$ cat src/rtl/qddc_tune_ctrl.sv
// qddc_tune_ctrl: DDC retune sequencer.
// Accepts NCO/IQ settings on a valid/ready port and applies them on an
// output-sample boundary. It can pulse a datapath reset, then blanks
// data_valid until the CIC decimators have flushed stale samples.
// Ports:
//   clk, reset           clock, synchronous active-high reset
//   cfg_valid/cfg_ready  configuration handshake (ready only in IDLE)
//   cfg_freq/dir/ns_en/swap/flush  requested settings
//   sample_stb           one pulse per DDC output sample
//   lo_freq/lo_dir/lo_ns_en/iq_swap  applied settings
//   dsp_reset            datapath reset pulse for flush retunes
//   data_valid, busy     output qualification and sequencer status
//   retune_cnt           number of applied configurations (wraps)
module qddc_tune_ctrl #(
    parameter int FSZ            = 31,
    parameter int SETTLE_SAMPLES = 5,
    parameter int RST_CYCLES     = 2
) (
    input  logic           clk,
    input  logic           reset,
    input  logic           cfg_valid,
    output logic           cfg_ready,
    input  logic [FSZ-1:0] cfg_freq,
    input  logic           cfg_dir,
    input  logic           cfg_ns_en,
    input  logic           cfg_swap,
    input  logic           cfg_flush,
    input  logic           sample_stb,
    output logic [FSZ-1:0] lo_freq,
    output logic           lo_dir,
    output logic           lo_ns_en,
    output logic           iq_swap,
    output logic           dsp_reset,
    output logic           data_valid,
    output logic           busy,
    output logic [15:0]    retune_cnt
);

    typedef enum logic [1:0] {
        S_IDLE,
        S_ARM,
        S_FLUSH,
        S_SETTLE
    } state_t;

    localparam logic [7:0] SETTLE_LAST = 8'(SETTLE_SAMPLES);
    localparam logic [7:0] RST_LAST    = 8'(RST_CYCLES - 1);

    state_t         state_q, state_d;
    logic [7:0]     cnt_q, cnt_d;

    logic [FSZ-1:0] sh_freq_q, sh_freq_d;
    logic           sh_dir_q, sh_dir_d;
    logic           sh_ns_q, sh_ns_d;
    logic           sh_swap_q, sh_swap_d;
    logic           sh_flush_q, sh_flush_d;

    logic [FSZ-1:0] lo_freq_d;
    logic           lo_dir_d, lo_ns_en_d, iq_swap_d;
    logic           dsp_reset_d, data_valid_d;
    logic           cfg_ready_d, busy_d;
    logic [15:0]    retune_cnt_d;

    always_ff @(posedge clk) begin
        if (reset) begin
            // Startup behaves like a settle phase so the CICs flush
            // whatever they held before reset.
            state_q    <= S_SETTLE;
            cnt_q      <= '0;
            sh_freq_q  <= '0;
            sh_dir_q   <= 1'b0;
            sh_ns_q    <= 1'b0;
            sh_swap_q  <= 1'b0;
            sh_flush_q <= 1'b0;
            lo_freq    <= '0;
            lo_dir     <= 1'b0;
            lo_ns_en   <= 1'b0;
            iq_swap    <= 1'b0;
            dsp_reset  <= 1'b0;
            data_valid <= 1'b0;
            cfg_ready  <= 1'b0;
            busy       <= 1'b1;
            retune_cnt <= '0;
        end else begin
            state_q    <= state_d;
            cnt_q      <= cnt_d;
            sh_freq_q  <= sh_freq_d;
            sh_dir_q   <= sh_dir_d;
            sh_ns_q    <= sh_ns_d;
            sh_swap_q  <= sh_swap_d;
            sh_flush_q <= sh_flush_d;
            lo_freq    <= lo_freq_d;
            lo_dir     <= lo_dir_d;
            lo_ns_en   <= lo_ns_en_d;
            iq_swap    <= iq_swap_d;
            dsp_reset  <= dsp_reset_d;
            data_valid <= data_valid_d;
            cfg_ready  <= cfg_ready_d;
            busy       <= busy_d;
            retune_cnt <= retune_cnt_d;
        end
    end

    always_comb begin
        state_d      = state_q;
        cnt_d        = cnt_q;
        sh_freq_d    = sh_freq_q;
        sh_dir_d     = sh_dir_q;
        sh_ns_d      = sh_ns_q;
        sh_swap_d    = sh_swap_q;
        sh_flush_d   = sh_flush_q;
        lo_freq_d    = lo_freq;
        lo_dir_d     = lo_dir;
        lo_ns_en_d   = lo_ns_en;
        iq_swap_d    = iq_swap;
        dsp_reset_d  = dsp_reset;
        data_valid_d = data_valid;
        retune_cnt_d = retune_cnt;

        unique case (state_q)
            S_IDLE: begin
                // A strobe in the accept cycle is deliberately ignored.
                if (cfg_valid && cfg_ready) begin
                    sh_freq_d  = cfg_freq;
                    sh_dir_d   = cfg_dir;
                    sh_ns_d    = cfg_ns_en;
                    sh_swap_d  = cfg_swap;
                    sh_flush_d = cfg_flush;
                    state_d    = S_ARM;
                end
            end
            S_ARM: begin
                if (sample_stb) begin
                    lo_freq_d    = sh_freq_q;
                    lo_dir_d     = sh_dir_q;
                    lo_ns_en_d   = sh_ns_q;
                    iq_swap_d    = sh_swap_q;
                    data_valid_d = 1'b0;
                    retune_cnt_d = retune_cnt + 16'd1;
                    cnt_d        = '0;
                    if (sh_flush_q) begin
                        state_d     = S_FLUSH;
                        dsp_reset_d = 1'b1;
                    end else begin
                        state_d = S_SETTLE;
                    end
                end
            end
            S_FLUSH: begin
                // Strobes are not counted while the datapath is held.
                if (cnt_q == RST_LAST) begin
                    state_d     = S_SETTLE;
                    dsp_reset_d = 1'b0;
                    cnt_d       = '0;
                end else begin
                    cnt_d = cnt_q + 8'd1;
                end
            end
            S_SETTLE: begin
                if (sample_stb) begin
                    if (cnt_q + 8'd1 == SETTLE_LAST) begin
                        state_d      = S_IDLE;
                        data_valid_d = 1'b1;
                        cnt_d        = '0;
                    end else begin
                        cnt_d = cnt_q + 8'd1;
                    end
                end
            end
        endcase

        cfg_ready_d = (state_d == S_IDLE);
        busy_d      = (state_d != S_IDLE);
    end

endmodule
$ cat config.mk
export PLATFORM = ihp-sg13g2
export DESIGN_NAME = qddc_tune_ctrl
export DESIGN_NICKNAME = d
export VERILOG_FILES = /design/src/rtl/qddc_tune_ctrl.sv
export SDC_FILE = /design/constraint.sdc
export NUM_CORES = 1
export LEC_CHECK = 0
export ABC_AREA = 1
export BUFFER_PORTS_ARGS = -buffer_cell sg13g2_buf_4
export CORE_MARGIN = 18
export CORE_UTILIZATION = 50
export CTS_CLUSTER_SIZE = 4
export DETAILED_ROUTE_END_ITERATION = 6
export MAX_ROUTING_LAYER = Metal4
export PLACE_DENSITY = 0.77
export SETUP_SLACK_MARGIN = 0.05
export SLEW_MARGIN = 20
export SYNTH_ARGS = -nofsm -noshare
export SYNTH_HDL_FRONTEND = slang
export SYNTH_SLANG_ARGS = --single-unit
$ cat constraint.sdc
create_clock -name clk -period 2.4 [get_ports clk]
set_input_delay 0.6 -clock clk [delete_from_list [all_inputs] [get_ports clk]]
set_output_delay 0.6 -clock clk [all_outputs]
set_load 0.005 [all_outputs]
# After elaboration in Yosys (flattened, before gate mapping)
# Cells that the tools add are included.
# totals
ff_bits	99
word_cells	60
output_inout_bits	54
input_bits	39
# op_classes
addsub	2
muxes	20
reduce_logical	12
eq_ne	10
# ops
op	count
8-bit two-way mux	4
8-bit case mux with 3 select lines	1
16-bit by 1-bit adder with 16-bit output (second input constant)	1
2-bit two-way mux	5
2-bit inequality test (second input constant)	5
8-bit by 1-bit adder with 8-bit output (second input constant)	1
8-bit by 1-bit equality test with 1-bit output (second input constant)	1
8-bit by 3-bit equality test with 1-bit output (second input constant)	1
2-bit case mux with 4 select lines	1
4-bit AND reduction	2
1-bit two-way mux	7
2-bit nonzero test	3
2-bit equality test (second input constant)	2
2-bit logical NOT	2
1-bit case mux with 2 select lines	2
2-bit AND reduction	2
3-bit AND reduction	1
3-bit nonzero test	1
2-bit by 1-bit equality test with 1-bit output (second input constant)	1
1-bit logical AND	1

# Depth between registers and ports, before layout
# Gate-level depths: netlist (run 1).
# logic_depth
depth_word	6
ltp_mapped	11
mapped_depth_nobuf	11

# Worst setup path after synthesis (run 1)
# OpenSTA, ideal clock, no wires.
# synth_timing
path_kind	input -> register
startpoint	input port sample_stb
endpoint	register retune_cnt[14]
t_required_ps	2282
setup_time_ps	118
cell_stages	10
slack_ps	613
arrival_ps	1668
path_cell_list	nand3_1 > buf_4 > nor2_2 > nand4_1 > nor3_2 > nand4_1 > nor3_2 > and2_1 > nor2_1 > nor2_2
# synth_between
elab_chain_cells	1
# synth_lines
item	line	rtl
start: declaration	28	input logic sample_stb,
2-bit AND reduction (no source line)	--	
end signal: assignment	100	retune_cnt <= retune_cnt_d;
end: declaration	36	output logic [15:0] retune_cnt
# No other way between the ends.
# A chain may end at the register's enable or synchronous reset.

# Worst setup path in the final report (run 1)
# layout_timing
startpoint	input port sample_stb
endpoint	register retune_cnt[15]
# Same word-level chain as after synthesis.

==> flow_metrics.tcl, run 1 <==
set metrics [dict create \
    power_leakage_nw 352 \
    cts-buffers-inserted 17 \
    tightest_slew_ns 0.567 \
    clock-skew-final_ns 0.00388 \
    yosys_register_bits 99 \
    gr-total-overflow 0 \
    cts.path.max_buffers 2 \
    synth_common_cells "99 x sg13g2_dfrbpq_1, 78 x sg13g2_a21oi_1, 70 x sg13g2_o21ai_1, 57 x sg13g2_inv_1, 27 x sg13g2_nor2_1" \
    layout-drive-gt1-share_pct 17.9 \
    synthMuxAreaShare_pct 0 \
    drc_violations_left 0 \
    final.min_clock_period_ns 1.79 \
    critical_path_peak_fanout 5 \
    synthesis.instances 435 \
    cp.required_ns 2.61 \
    clk_root_buffer_cell "sg13g2_buf_4" \
    tap-cell-count 0 \
    postRouteAntennaNets 0 \
    port-buffer-count 92 \
    grt_first_pass_wirelength_um 22500 \
    routed_wirelength_um 13800 \
    clk_transition_reported_paths_ns 0.04 \
    worstSkewPairLatency_ns 0.34 \
    relSlewSlack_pct 77.4 \
    h-tree-depth 4 \
    worst-r2r-setup-slack_ns 0.66 \
    route.detailed.wl_per_inst_um 20.7 \
    synthSimpleGateAreaFrac_pct 10.6 \
    hold_ws_ns 0.291 \
    die_area_mm2 0.0255 \
    maxSlewViolCount 0 \
    number_of_antenna_violations_at_the_first_check_in_global_routing 0 \
    die_width_um 160 \
    fanout_violations 1 \
    cts_tree "built" \
    finalHoldViolations 0 \
    ys.warnings.count 1 \
    sink_count 99 \
    crit_start_category "primary input" \
    start_util_pct 51.2 \
    gr-usage-all-layers_pct 10.6 \
    rows 32 \
    final_nets 694 \
    io_pins 93 \
    n_antenna_cell 0 \
    seq_area_frac_synth_pct 63.4 \
    synth_cell_types 25 \
    cts-resized-gates 0 \
    ir_drop_mv 4.10 \
    chipHeight_um 160 \
    path_class "in2reg" \
    finalSetupViolations 0 \
    status "finished, violations left" \
    vias 3389 \
    synth_top_area_cell "sg13g2_dfrbpq_1" \
    setup_total_negative_slack_ns 0 \
    failed_checks "fanout limit" \
    grt_setup_unrepaired "no" \
    timing.critical_path.arrival_ns 2.00 \
    average_size_of_a_mapped_cell_um2 17.6 \
    power_per_cell_area_mw_per_mm2 318 \
    synth_compound_gate_area_share_pct 18.1 \
    core_box_area_mm2 0.0149 \
    holdCritPathClass "reg2reg" \
    clock.fmax_mhz 558 \
    synthMostInstantiatedCell "sg13g2_dfrbpq_1" \
    post_synth_xor_area_fraction_pct 0.949 \
    fillerInstances 735 \
    area_growth_syn_to_layout_pct 34.0 \
    synth_area_mm2 0.00765 \
    post_drt_via_cell_ratio 5.09 \
    synth_top_area_share_pct 63.4 \
    synth_ff_type "sg13g2_dfrbpq_1" \
    first_global_vias 3544 \
    largest_family_of_logic_cells_by_synthesized_area "compound AO/OA/AOI/OAI gates" \
    post_cts.repair.setup_buffers 0 \
    dr.pass1.iters 4 \
    timing.final.ws_setup_ns 0.608 \
    grt_start_max_net_pins 17 \
    place_hpwl_um 11000 \
    place.gp.congestion 0.653 \
    drv_cap 0 \
    final.period_utilization_pct 74.7 \
    synth_top_cells_by_area "sg13g2_dfrbpq_1 63%, sg13g2_a21oi_1 9.3%, sg13g2_o21ai_1 8.3%, sg13g2_inv_1 4.1%, sg13g2_nor2_1 2.6%" \
    kind_of_end_point_of_the_critical_path "flop" \
    placement.setup.worst_slack_ns 0.286 \
    drt_iter0_markers 193 \
    cts_hold_buffers 0 \
]
-- kinds of logic (layout without fill, tap and decap cells) --
| family | count (synthesis) | in the layout |
|---|---|---|
| buffers and inverters | 84 | 217 |
| AO/OA/AOI/OAI | 151 | 151 |
| XOR/XNOR | 5 | 5 |
| flip-flops | 99 | 99 |
| other | 1 | 99 |
| AND/OR/NAND/NOR | 95 | 95 |
-- cells in the final DEF (no fill, tap or decap), drive strengths merged --
master / synthesis / final
nor3: 21 / 21
xnor2: 4 / 4
nor2: 29 / 29
a221oi: 1 / 1
a21o: 1 / 1
inv: 58 / 71
nand2b: 3 / 3
nand4: 4 / 4
nor4: 1 / 1
xor2: 1 / 1
a22oi: 1 / 1
and2: 3 / 3
a21oi: 78 / 78
buf: 26 / 146
nand3: 9 / 9
nor2b: 7 / 7
dfrbpq: 99 / 99
o21ai: 70 / 70
nand2: 18 / 18
tiehi: 1 / 99
-- critical path, stage by stage --
cell and delay, ns:
sg13g2_buf_4 0.08, sg13g2_nand3_1 0.19, sg13g2_nor2_2 0.14, sg13g2_nand4_1 0.20, sg13g2_nor3_2 0.16, sg13g2_nand4_1 0.20, sg13g2_nor3_2 0.20, sg13g2_nand2_2 0.09
sg13g2_nand2b_1 0.05, sg13g2_nor2b_1 0.10
-- layout make-up --
type	count	area (um2)	area share [%]
Sequential cell	99	4850	47.3
Multi-Input combinational cell	251	2260	22.1
Inverter	58	328	3.21
Clock buffer	17	392	3.83
Clock inverter	13	70.8	0.691
Tie cell	99	719	7.01
Timing Repair Buffer	129	1620	15.8
-- state kept, by name, indices dropped and copies added (netlist names) --
register    cells
data_valid      1
dsp_reset       1
cfg_ready       1
sh_freq_q      31
sh_flush_q      1
lo_dir          1
sh_swap_q       1
retune_cnt     16
lo_freq        31
sh_ns_q         1
state_q         2
lo_ns_en        1
iq_swap         1
sh_dir_q        1
busy            1
cnt_q           8
-- power breakdown --
group / switching [W] / internal, W
Sequential: 0.00000270 / 0.00223
Combinational: 0.0000561 / 0.0000450
Clock: 0.000407 / 0.000519
-- per-stage QoR --
step           cell area, um2  utilization [%]  cells  power (W)
6_report                10200             68.7    666    0.00326
5_1_grt                 10200             68.7    666    0.00336
4_1_cts                 10200             68.7    666    0.00328
3_5_place_dp             9780             65.6    636    0.00236
3_3_place_gp             9780             65.6    636    0.00235
2_1_floorplan            8360                -    533    0.00230
-- routing by layer --
layer	GRT usage (%)	wire (um)	vias to the layer above	part of all wire, %
Metal4	0	183	0	1.3
Metal1	-	-	1882	-
Metal5	-	0	-	0
Metal2	20.6	7770	1464	56
Metal3	11.2	5870	43	42
-- path summary, 6_finish.rpt --
check,from,endpoint,depth (start not counted)
worst max register to register,state_q[1],retune_cnt[15],10
worst min register to register,sh_ns_q,sh_ns_q,2
worst min-delay path,sh_ns_q,sh_ns_q,2
worst max-delay path,sample_stb,retune_cnt[15],10
Note: power is estimated with default switching activity, not from simulation.
==> run 2, diff against run 1 <==
--- a/config.mk
+++ b/config.mk
@@ -5,14 +5,14 @@
 export SDC_FILE = /design/constraint.sdc
 export NUM_CORES = 1
 export LEC_CHECK = 0
-export ABC_AREA = 1
+export ABC_AREA = 0
 export BUFFER_PORTS_ARGS = -buffer_cell sg13g2_buf_4
 export CORE_MARGIN = 18
 export CORE_UTILIZATION = 50
 export CTS_CLUSTER_SIZE = 4
 export DETAILED_ROUTE_END_ITERATION = 6
 export MAX_ROUTING_LAYER = Metal4
-export PLACE_DENSITY = 0.77
+export PLACE_DENSITY = 0.79
 export SETUP_SLACK_MARGIN = 0.05
 export SLEW_MARGIN = 20
 export SYNTH_ARGS = -nofsm -noshare
==> constraint.sdc (replaced) <==
create_clock -name clk -period 1.6 [get_ports clk]
set_input_delay 0.4 -clock clk [delete_from_list [all_inputs] [get_ports clk]]
set_output_delay 0.4 -clock clk [all_outputs]
set_load 0.005 [all_outputs]
==> flow_metrics.tcl, run 2 <==
set metrics [dict create \
    die_area_mm2 0.0264 \
    grt_setup_unrepaired "no" \
    worstSkewPairLatency_ns 0.33 \
    path_class "reg2reg" \
    fillerInstances 776 \
    critical_path.reg2reg.endpoint "retune_cnt[9]" \
    post_synth_xor_area_fraction_pct 3.08 \
    relSlewSlack_pct 90.2 \
    clock.fmax_mhz 780 \
    area_growth_syn_to_layout_pct 32.2 \
    synth_top_area_share_pct 60.6 \
    power_per_cell_area_mw_per_mm2 459 \
    gr-usage-all-layers_pct 10.5 \
    seq_area_frac_synth_pct 60.6 \
    core_box_area_mm2 0.0157 \
    ys.warnings.count 1 \
    setup_total_negative_slack_ns 0 \
    multiInputGateArea_mm2 0.00287 \
    worstPathCellList "nand4_1 -> nor4_2 -> buf_1 -> nand3_1 -> xor2_1 -> nor2_1" \
    route.detailed.wl_per_inst_um 19.9 \
    worst_r2r_path_depth 6 \
    final_nets 725 \
    postRouteAntennaNets 0 \
    critical_path.slowest_cell "sg13g2_nor4_2" \
    drv_cap 0 \
    routed_wirelength_um 13900 \
    port-buffer-count 92 \
    vias 3498 \
    cp.required_ns 1.81 \
    synth_top_cells_by_area "sg13g2_dfrbpq_1 61%, sg13g2_nand2_1 14%, sg13g2_a21oi_1 8.6%, sg13g2_nor2_1 2.5%, sg13g2_buf_1 2.1%" \
    regToRegStartpoint "retune_cnt[0]" \
    die_width_um 163 \
    finalHoldViolations 0 \
    cts.path.max_buffers 2 \
    power_leakage_nw 381 \
    clock-skew-final_ns 0.00309 \
    largest_family_of_logic_cells_by_synthesized_area "simple AND/OR/NAND/NOR gates" \
    failed_checks "fanout limit" \
    clk_transition_reported_paths_ns 0.04 \
    cts-buffers-inserted 17 \
    area.sequential_mm2 0.00485 \
    most-common-layout-cells "151 x sg13g2_nand2_1, 99 x sg13g2_dfrbpq_1, 99 x sg13g2_tiehi" \
    post_cts.repair.setup_buffers 0 \
    synthMuxAreaShare_pct 0.227 \
    critical_path_peak_fanout 6 \
    grt_start_max_net_pins 17 \
    worst_path_largest_cell_delay_ns 0.26 \
    synth_area_mm2 0.00801 \
    reg.largest.list "lo_freq (31), sh_freq_q (31), retune_cnt (16)" \
    maxSlewViolCount 0 \
    rows 33 \
    cts-resized-gates 0 \
    final.period_utilization_pct 80.1 \
    yosys_register_bits 99 \
    holdCritPathClass "in2reg" \
    place.gp.congestion 0.653 \
    status "finished, violations left" \
    synth_ff_type "sg13g2_dfrbpq_1" \
    number_of_antenna_violations_at_the_first_check_in_global_routing 0 \
    critical_path_launch_point "retune_cnt[0]" \
    dr.pass1.iters 4 \
    fanout_violations 1 \
    synth_top_area_cell "sg13g2_dfrbpq_1" \
    cts_tree "built" \
    start_util_pct 50.9 \
    ir_drop_mv 8.32 \
    synth_compound_gate_area_share_pct 10.4 \
    place_area_mm2 0.0101 \
    tightest_slew_ns 0.246 \
    timing.critical_path.arrival_ns 1.49 \
    synthesis.instances 461 \
    grt_first_pass_wirelength_um 23200 \
    clk_root_buffer_cell "sg13g2_buf_4" \
    first_global_vias 3779 \
    post_drt_via_cell_ratio 5.02 \
    crit_start_category "flop" \
    average_size_of_a_mapped_cell_um2 17.4 \
    h-tree-depth 4 \
    final_common_cell "sg13g2_nand2_1" \
    io_pins 93 \
    design_area_mm2 0.0106 \
    chipHeight_um 163 \
    n_antenna_cell 0 \
    worst-r2r-setup-slack_ns 0.32 \
    synthSimpleGateAreaFrac_pct 22.1 \
    sink_count 99 \
    final.min_clock_period_ns 1.28 \
    worstSetupEndpoint "retune_cnt[9]" \
    synth_common_cells "151 x sg13g2_nand2_1, 99 x sg13g2_dfrbpq_1, 76 x sg13g2_a21oi_1, 28 x sg13g2_nor2_1, 23 x sg13g2_buf_1" \
    drc_violations_left 0 \
    layout-drive-gt1-share_pct 16.5 \
    tap-cell-count 0 \
    hold_path_startpoint "reset" \
    cts_hold_buffers 0 \
    kind_of_end_point_of_the_critical_path "flop" \
    gr-total-overflow 0 \
    finalSetupViolations 0 \
    place_hpwl_um 11400 \
    drt_iter0_markers 132 \
    synth_cell_types 30 \
    synthMostInstantiatedCell "sg13g2_nand2_1" \
]
## run 2: worst min path at each step
| stage | to | depth (start not counted) |
|---|---|---|
| final | lo_freq[30] | 2 |
| after detailed placement | lo_freq[22] | 2 |
| after global routing | sh_freq_q[28] | 3 |
| after CTS | lo_freq[30] | 2 |
| after floorplan | data_valid | 2 |
| after global placement | lo_freq[17] | 2 |
## run 2: layout make-up
| class | count | area share (%) |
|---|---|---|
| Sequential cell | 99 | 45.8 |
| Multi-Input combinational cell | 328 | 27.1 |
| Timing Repair Buffer | 137 | 15.7 |
| Tie cell | 99 | 6.79 |
| Clock buffer | 17 | 3.70 |
| Clock inverter | 13 | 0.668 |
| Inverter | 4 | 0.206 |
## run 2: kinds of logic (layout without fill, tap and decap cells)
family,Yosys count,count (layout)
AOI/OAI and AO/OA,89,89
xor gates and xnor gates,17,17
buffers and inverters,33,171
DFF,99,99
muxes,1,1
other,1,99
and+or+nand+nor,221,221
## run 2: routing by layer
| metal | share of wire (%) | GRT usage (%) | up-vias | wire length (um) |
|---|---|---|---|---|
| Metal5 | 0 | - | - | 0 |
| Metal1 | - | - | 1966 | - |
| Metal4 | 1.1 | 0 | 0 | 147 |
| Metal2 | 58 | 20.1 | 1505 | 8050 |
| Metal3 | 41 | 11.1 | 27 | 5690 |
## run 2: through the flow
| stage | utilization (%) | setup WS, ns | total power (W) | hold slack [ns] | std cells |
|---|---|---|---|---|---|
| 3_5_place_dp | 64.3 | 0.125 | 0.00350 | 0.280 | 667 |
| 3_3_place_gp | 64.3 | 0.194 | 0.00350 | 0.278 | 667 |
| 6_report | 67.2 | 0.318 | 0.00486 | 0.234 | 697 |
| 5_1_grt | 67.2 | 0.142 | 0.00500 | 0.209 | 697 |
| 2_1_floorplan | - | 0.372 | 0.00344 | 0.272 | 559 |
| 4_1_cts | 67.2 | 0.286 | 0.00490 | 0.221 | 697 |
## run 2: critical path: cells and delay by family (launching register included)
kind | cells | cell delay, ns
XOR/XNOR | 1 | 0.11
flip-flops | 1 | 0.25
buffers and inverters | 1 | 0.15
AND/OR/NAND/NOR | 4 | 0.65
## run 2: report_power, final
part           internal, W  switching (W)
sequential         0.00334     0.00000298
combinational    0.0000591      0.0000721
clock             0.000778       0.000607
==> run 3, diff against run 2 <==
==> constraint.sdc (replaced) <==
create_clock -name clk -period 1.1 [get_ports clk]
set_input_delay 0.275 -clock clk [delete_from_list [all_inputs] [get_ports clk]]
set_output_delay 0.275 -clock clk [all_outputs]
set_load 0.005 [all_outputs]
==> flow_metrics.tcl, run 3 (synthesized netlist as in run 2, its figures left out) <==
set metrics [dict create \
    regToRegStartpoint "state_q[0]" \
    route.detailed.wl_per_inst_um 21.2 \
    die_width_um 163 \
    first_global_vias 3832 \
    pwr-share-seq_pct 68.6 \
    power_leakage_nw 360 \
    grt_first_pass_wirelength_um 24400 \
    final.period_utilization_pct 97.3 \
    maxSlewViolCount 0 \
    design_power_total_w 0.00708 \
    pwr-share-clk_pct 28.4 \
    vias 3733 \
    cp.required_ns 1.31 \
    gr-total-overflow 0 \
    io_pins 93 \
    cp_num_buf_inv 2 \
    rows 33 \
    hold_ws_ns 0.110 \
    tightest_slew_ns 0.190 \
    crit_start_category "flop" \
    chipHeight_um 163 \
    status "finished, violations left" \
    place.gp.congestion 0.637 \
    design_area_mm2 0.0112 \
    critical_path_launch_point "state_q[0]" \
    power_per_cell_area_mw_per_mm2 630 \
    drc_violations_left 0 \
    worst_path_largest_cell_delay_ns 0.21 \
    drt_iter0_markers 193 \
    cts_hold_buffers 0 \
    p_sw_share_pct 14.1 \
    reg.largest.list "lo_freq (31), sh_freq_q (31), retune_cnt (16)" \
    relSlewSlack_pct 92.4 \
    cts.path.max_buffers 2 \
    power_frac_comb_pct 2.9 \
    place_area_mm2 0.0105 \
    worstPathCellList "nand3b_1 -> buf_4 -> nor4_2 -> buf_2 -> nand4_1 -> xor2_1 -> nor2_1" \
    setup_total_negative_slack_ns 0 \
    die_area_mm2 0.0264 \
    grt_start_max_net_pins 17 \
    sink_count 99 \
    drv_cap 0 \
    start_util_pct 50.9 \
    finalSetupViolations 0 \
    final_nets 765 \
    post_drt_via_cell_ratio 5.07 \
    clk_transition_reported_paths_ns 0.04 \
    postRouteAntennaNets 0 \
    worstSkewPairLatency_ns 0.33 \
    dr.pass1.iters 4 \
    grt_setup_unrepaired "yes" \
    final_common_cell "sg13g2_nand2_1" \
    crit_family "simple AND/OR/NAND/NOR gates" \
    critical_path_peak_fanout 6 \
    layout-drive-gt1-share_pct 22.7 \
    number_of_antenna_violations_at_the_first_check_in_global_routing 0 \
    clock.fmax_mhz 935 \
    routed_wirelength_um 15600 \
    p_int_w 0.00608 \
    clock-skew-final_ns 0.00309 \
    numPlacedInstances 698 \
    h-tree-depth 4 \
    hold_path_startpoint "cfg_freq[10]" \
    finalHoldViolations 0 \
    most-common-layout-cells "148 x sg13g2_nand2_1, 103 x sg13g2_buf_4, 99 x sg13g2_tiehi" \
    port-buffer-count 92 \
    cts-buffers-inserted 17 \
    cts_tree "built" \
    kind_of_end_point_of_the_critical_path "flop" \
    fanout_violations 1 \
    final.min_clock_period_ns 1.07 \
    stdcell_count 737 \
    path_class "reg2reg" \
    holdCritPathClass "in2reg" \
    timing.critical_path.arrival_ns 1.28 \
    critical_path.slowest_cell "sg13g2_dfrbpq_2" \
    area_growth_syn_to_layout_pct 40.3 \
    clk_root_buffer_cell "sg13g2_buf_4" \
    ir_drop_mv 19.8 \
    gr-usage-all-layers_pct 11.2 \
    fillerInstances 711 \
    place_hpwl_um 12400 \
    failed_checks "fanout limit" \
    tap-cell-count 0 \
    total_switching_power_w 0.00100 \
    core_box_area_mm2 0.0157 \
    n_antenna_cell 0 \
]
==> run 3: cell types whose count changed in the layout (fill, tap and decap cells not counted), moves of 3 or more <==
cell / before / now
sg13g2_buf_4: 93 / 103
sg13g2_dfrbpq_2: 0 / 5
sg13g2_nor2_1: 28 / 25
sg13g2_buf_1: 42 / 48
sg13g2_nor2_2: 0 / 3
sg13g2_buf_8: 16 / 28
sg13g2_dfrbpq_1: 99 / 94
sg13g2_nand2_1: 151 / 148
sg13g2_buf_2: 3 / 15
sg13g2_nand2_2: 0 / 3
==> run 3: layout make-up <==
cell class / count / area [um2] / area share [%]
tie cells: 99 / 719 / 6.39
repair buffers: 177 / 2250 / 20.0
inverters: 4 / 21.8 / 0.194
clock buffers: 17 / 392 / 3.49
multi-input cells: 328 / 2930 / 26.0
clock inverters: 13 / 70.8 / 0.630
flip-flops and latches: 99 / 4860 / 43.2
==> run 3: worst min-delay path, delay by kind of cell <==
family | cells | cell delay [ns]
buf+inv | 1 | 0.06
simple gates | 1 | 0.03
compound gates | 1 | 0.05
==> run 3: stage by stage <==
stage               setup WS (ns)  utilization, %
floorplan                -0.00244               -
global placement          -0.0986            66.7
detailed placement         -0.143            66.7
CTS                        0.0143            69.9
global route              -0.0515            71.4
finish                     0.0301            71.4
==> run 3: path summary, 6_finish.rpt <==
| kind | cells past startpoint | slack [ns] | to |
|---|---|---|---|
| min reg2reg | 2 | 0.29 | lo_freq[17] |
| max reg2reg | 7 | 0.03 | retune_cnt[10] |
| max | 7 | 0.03 | retune_cnt[10] |
| min | 3 | 0.11 | sh_freq_q[10] |
==> run 3: timing repair <==
item,4_1_cts,5_1_grt
gates resized for setup,9,36
pin swaps,3,14
setup buffers,1,8
endpoints found under the setup margin,39,87
==> run 3: layer usage <==
metal / up-vias / routed length [um] / track usage, %
Metal1: 2042 / - / -
Metal2: 1624 / 9320 / 22.2
Metal3: 67 / 5980 / 11.3
Metal4: 0 / 315 / 0.121
Metal5: - / 0 / -
==> run 3: power by group through the flow <==
stage          sequential, W  combinational (W)  clock [W]
6_report             0.00486           0.000209    0.00201
5_1_grt              0.00486           0.000231    0.00221
4_1_cts              0.00486           0.000195    0.00206
3_5_place_dp         0.00491           0.000194          0
3_3_place_gp         0.00491           0.000190          0
2_1_floorplan        0.00491          0.0000839          0
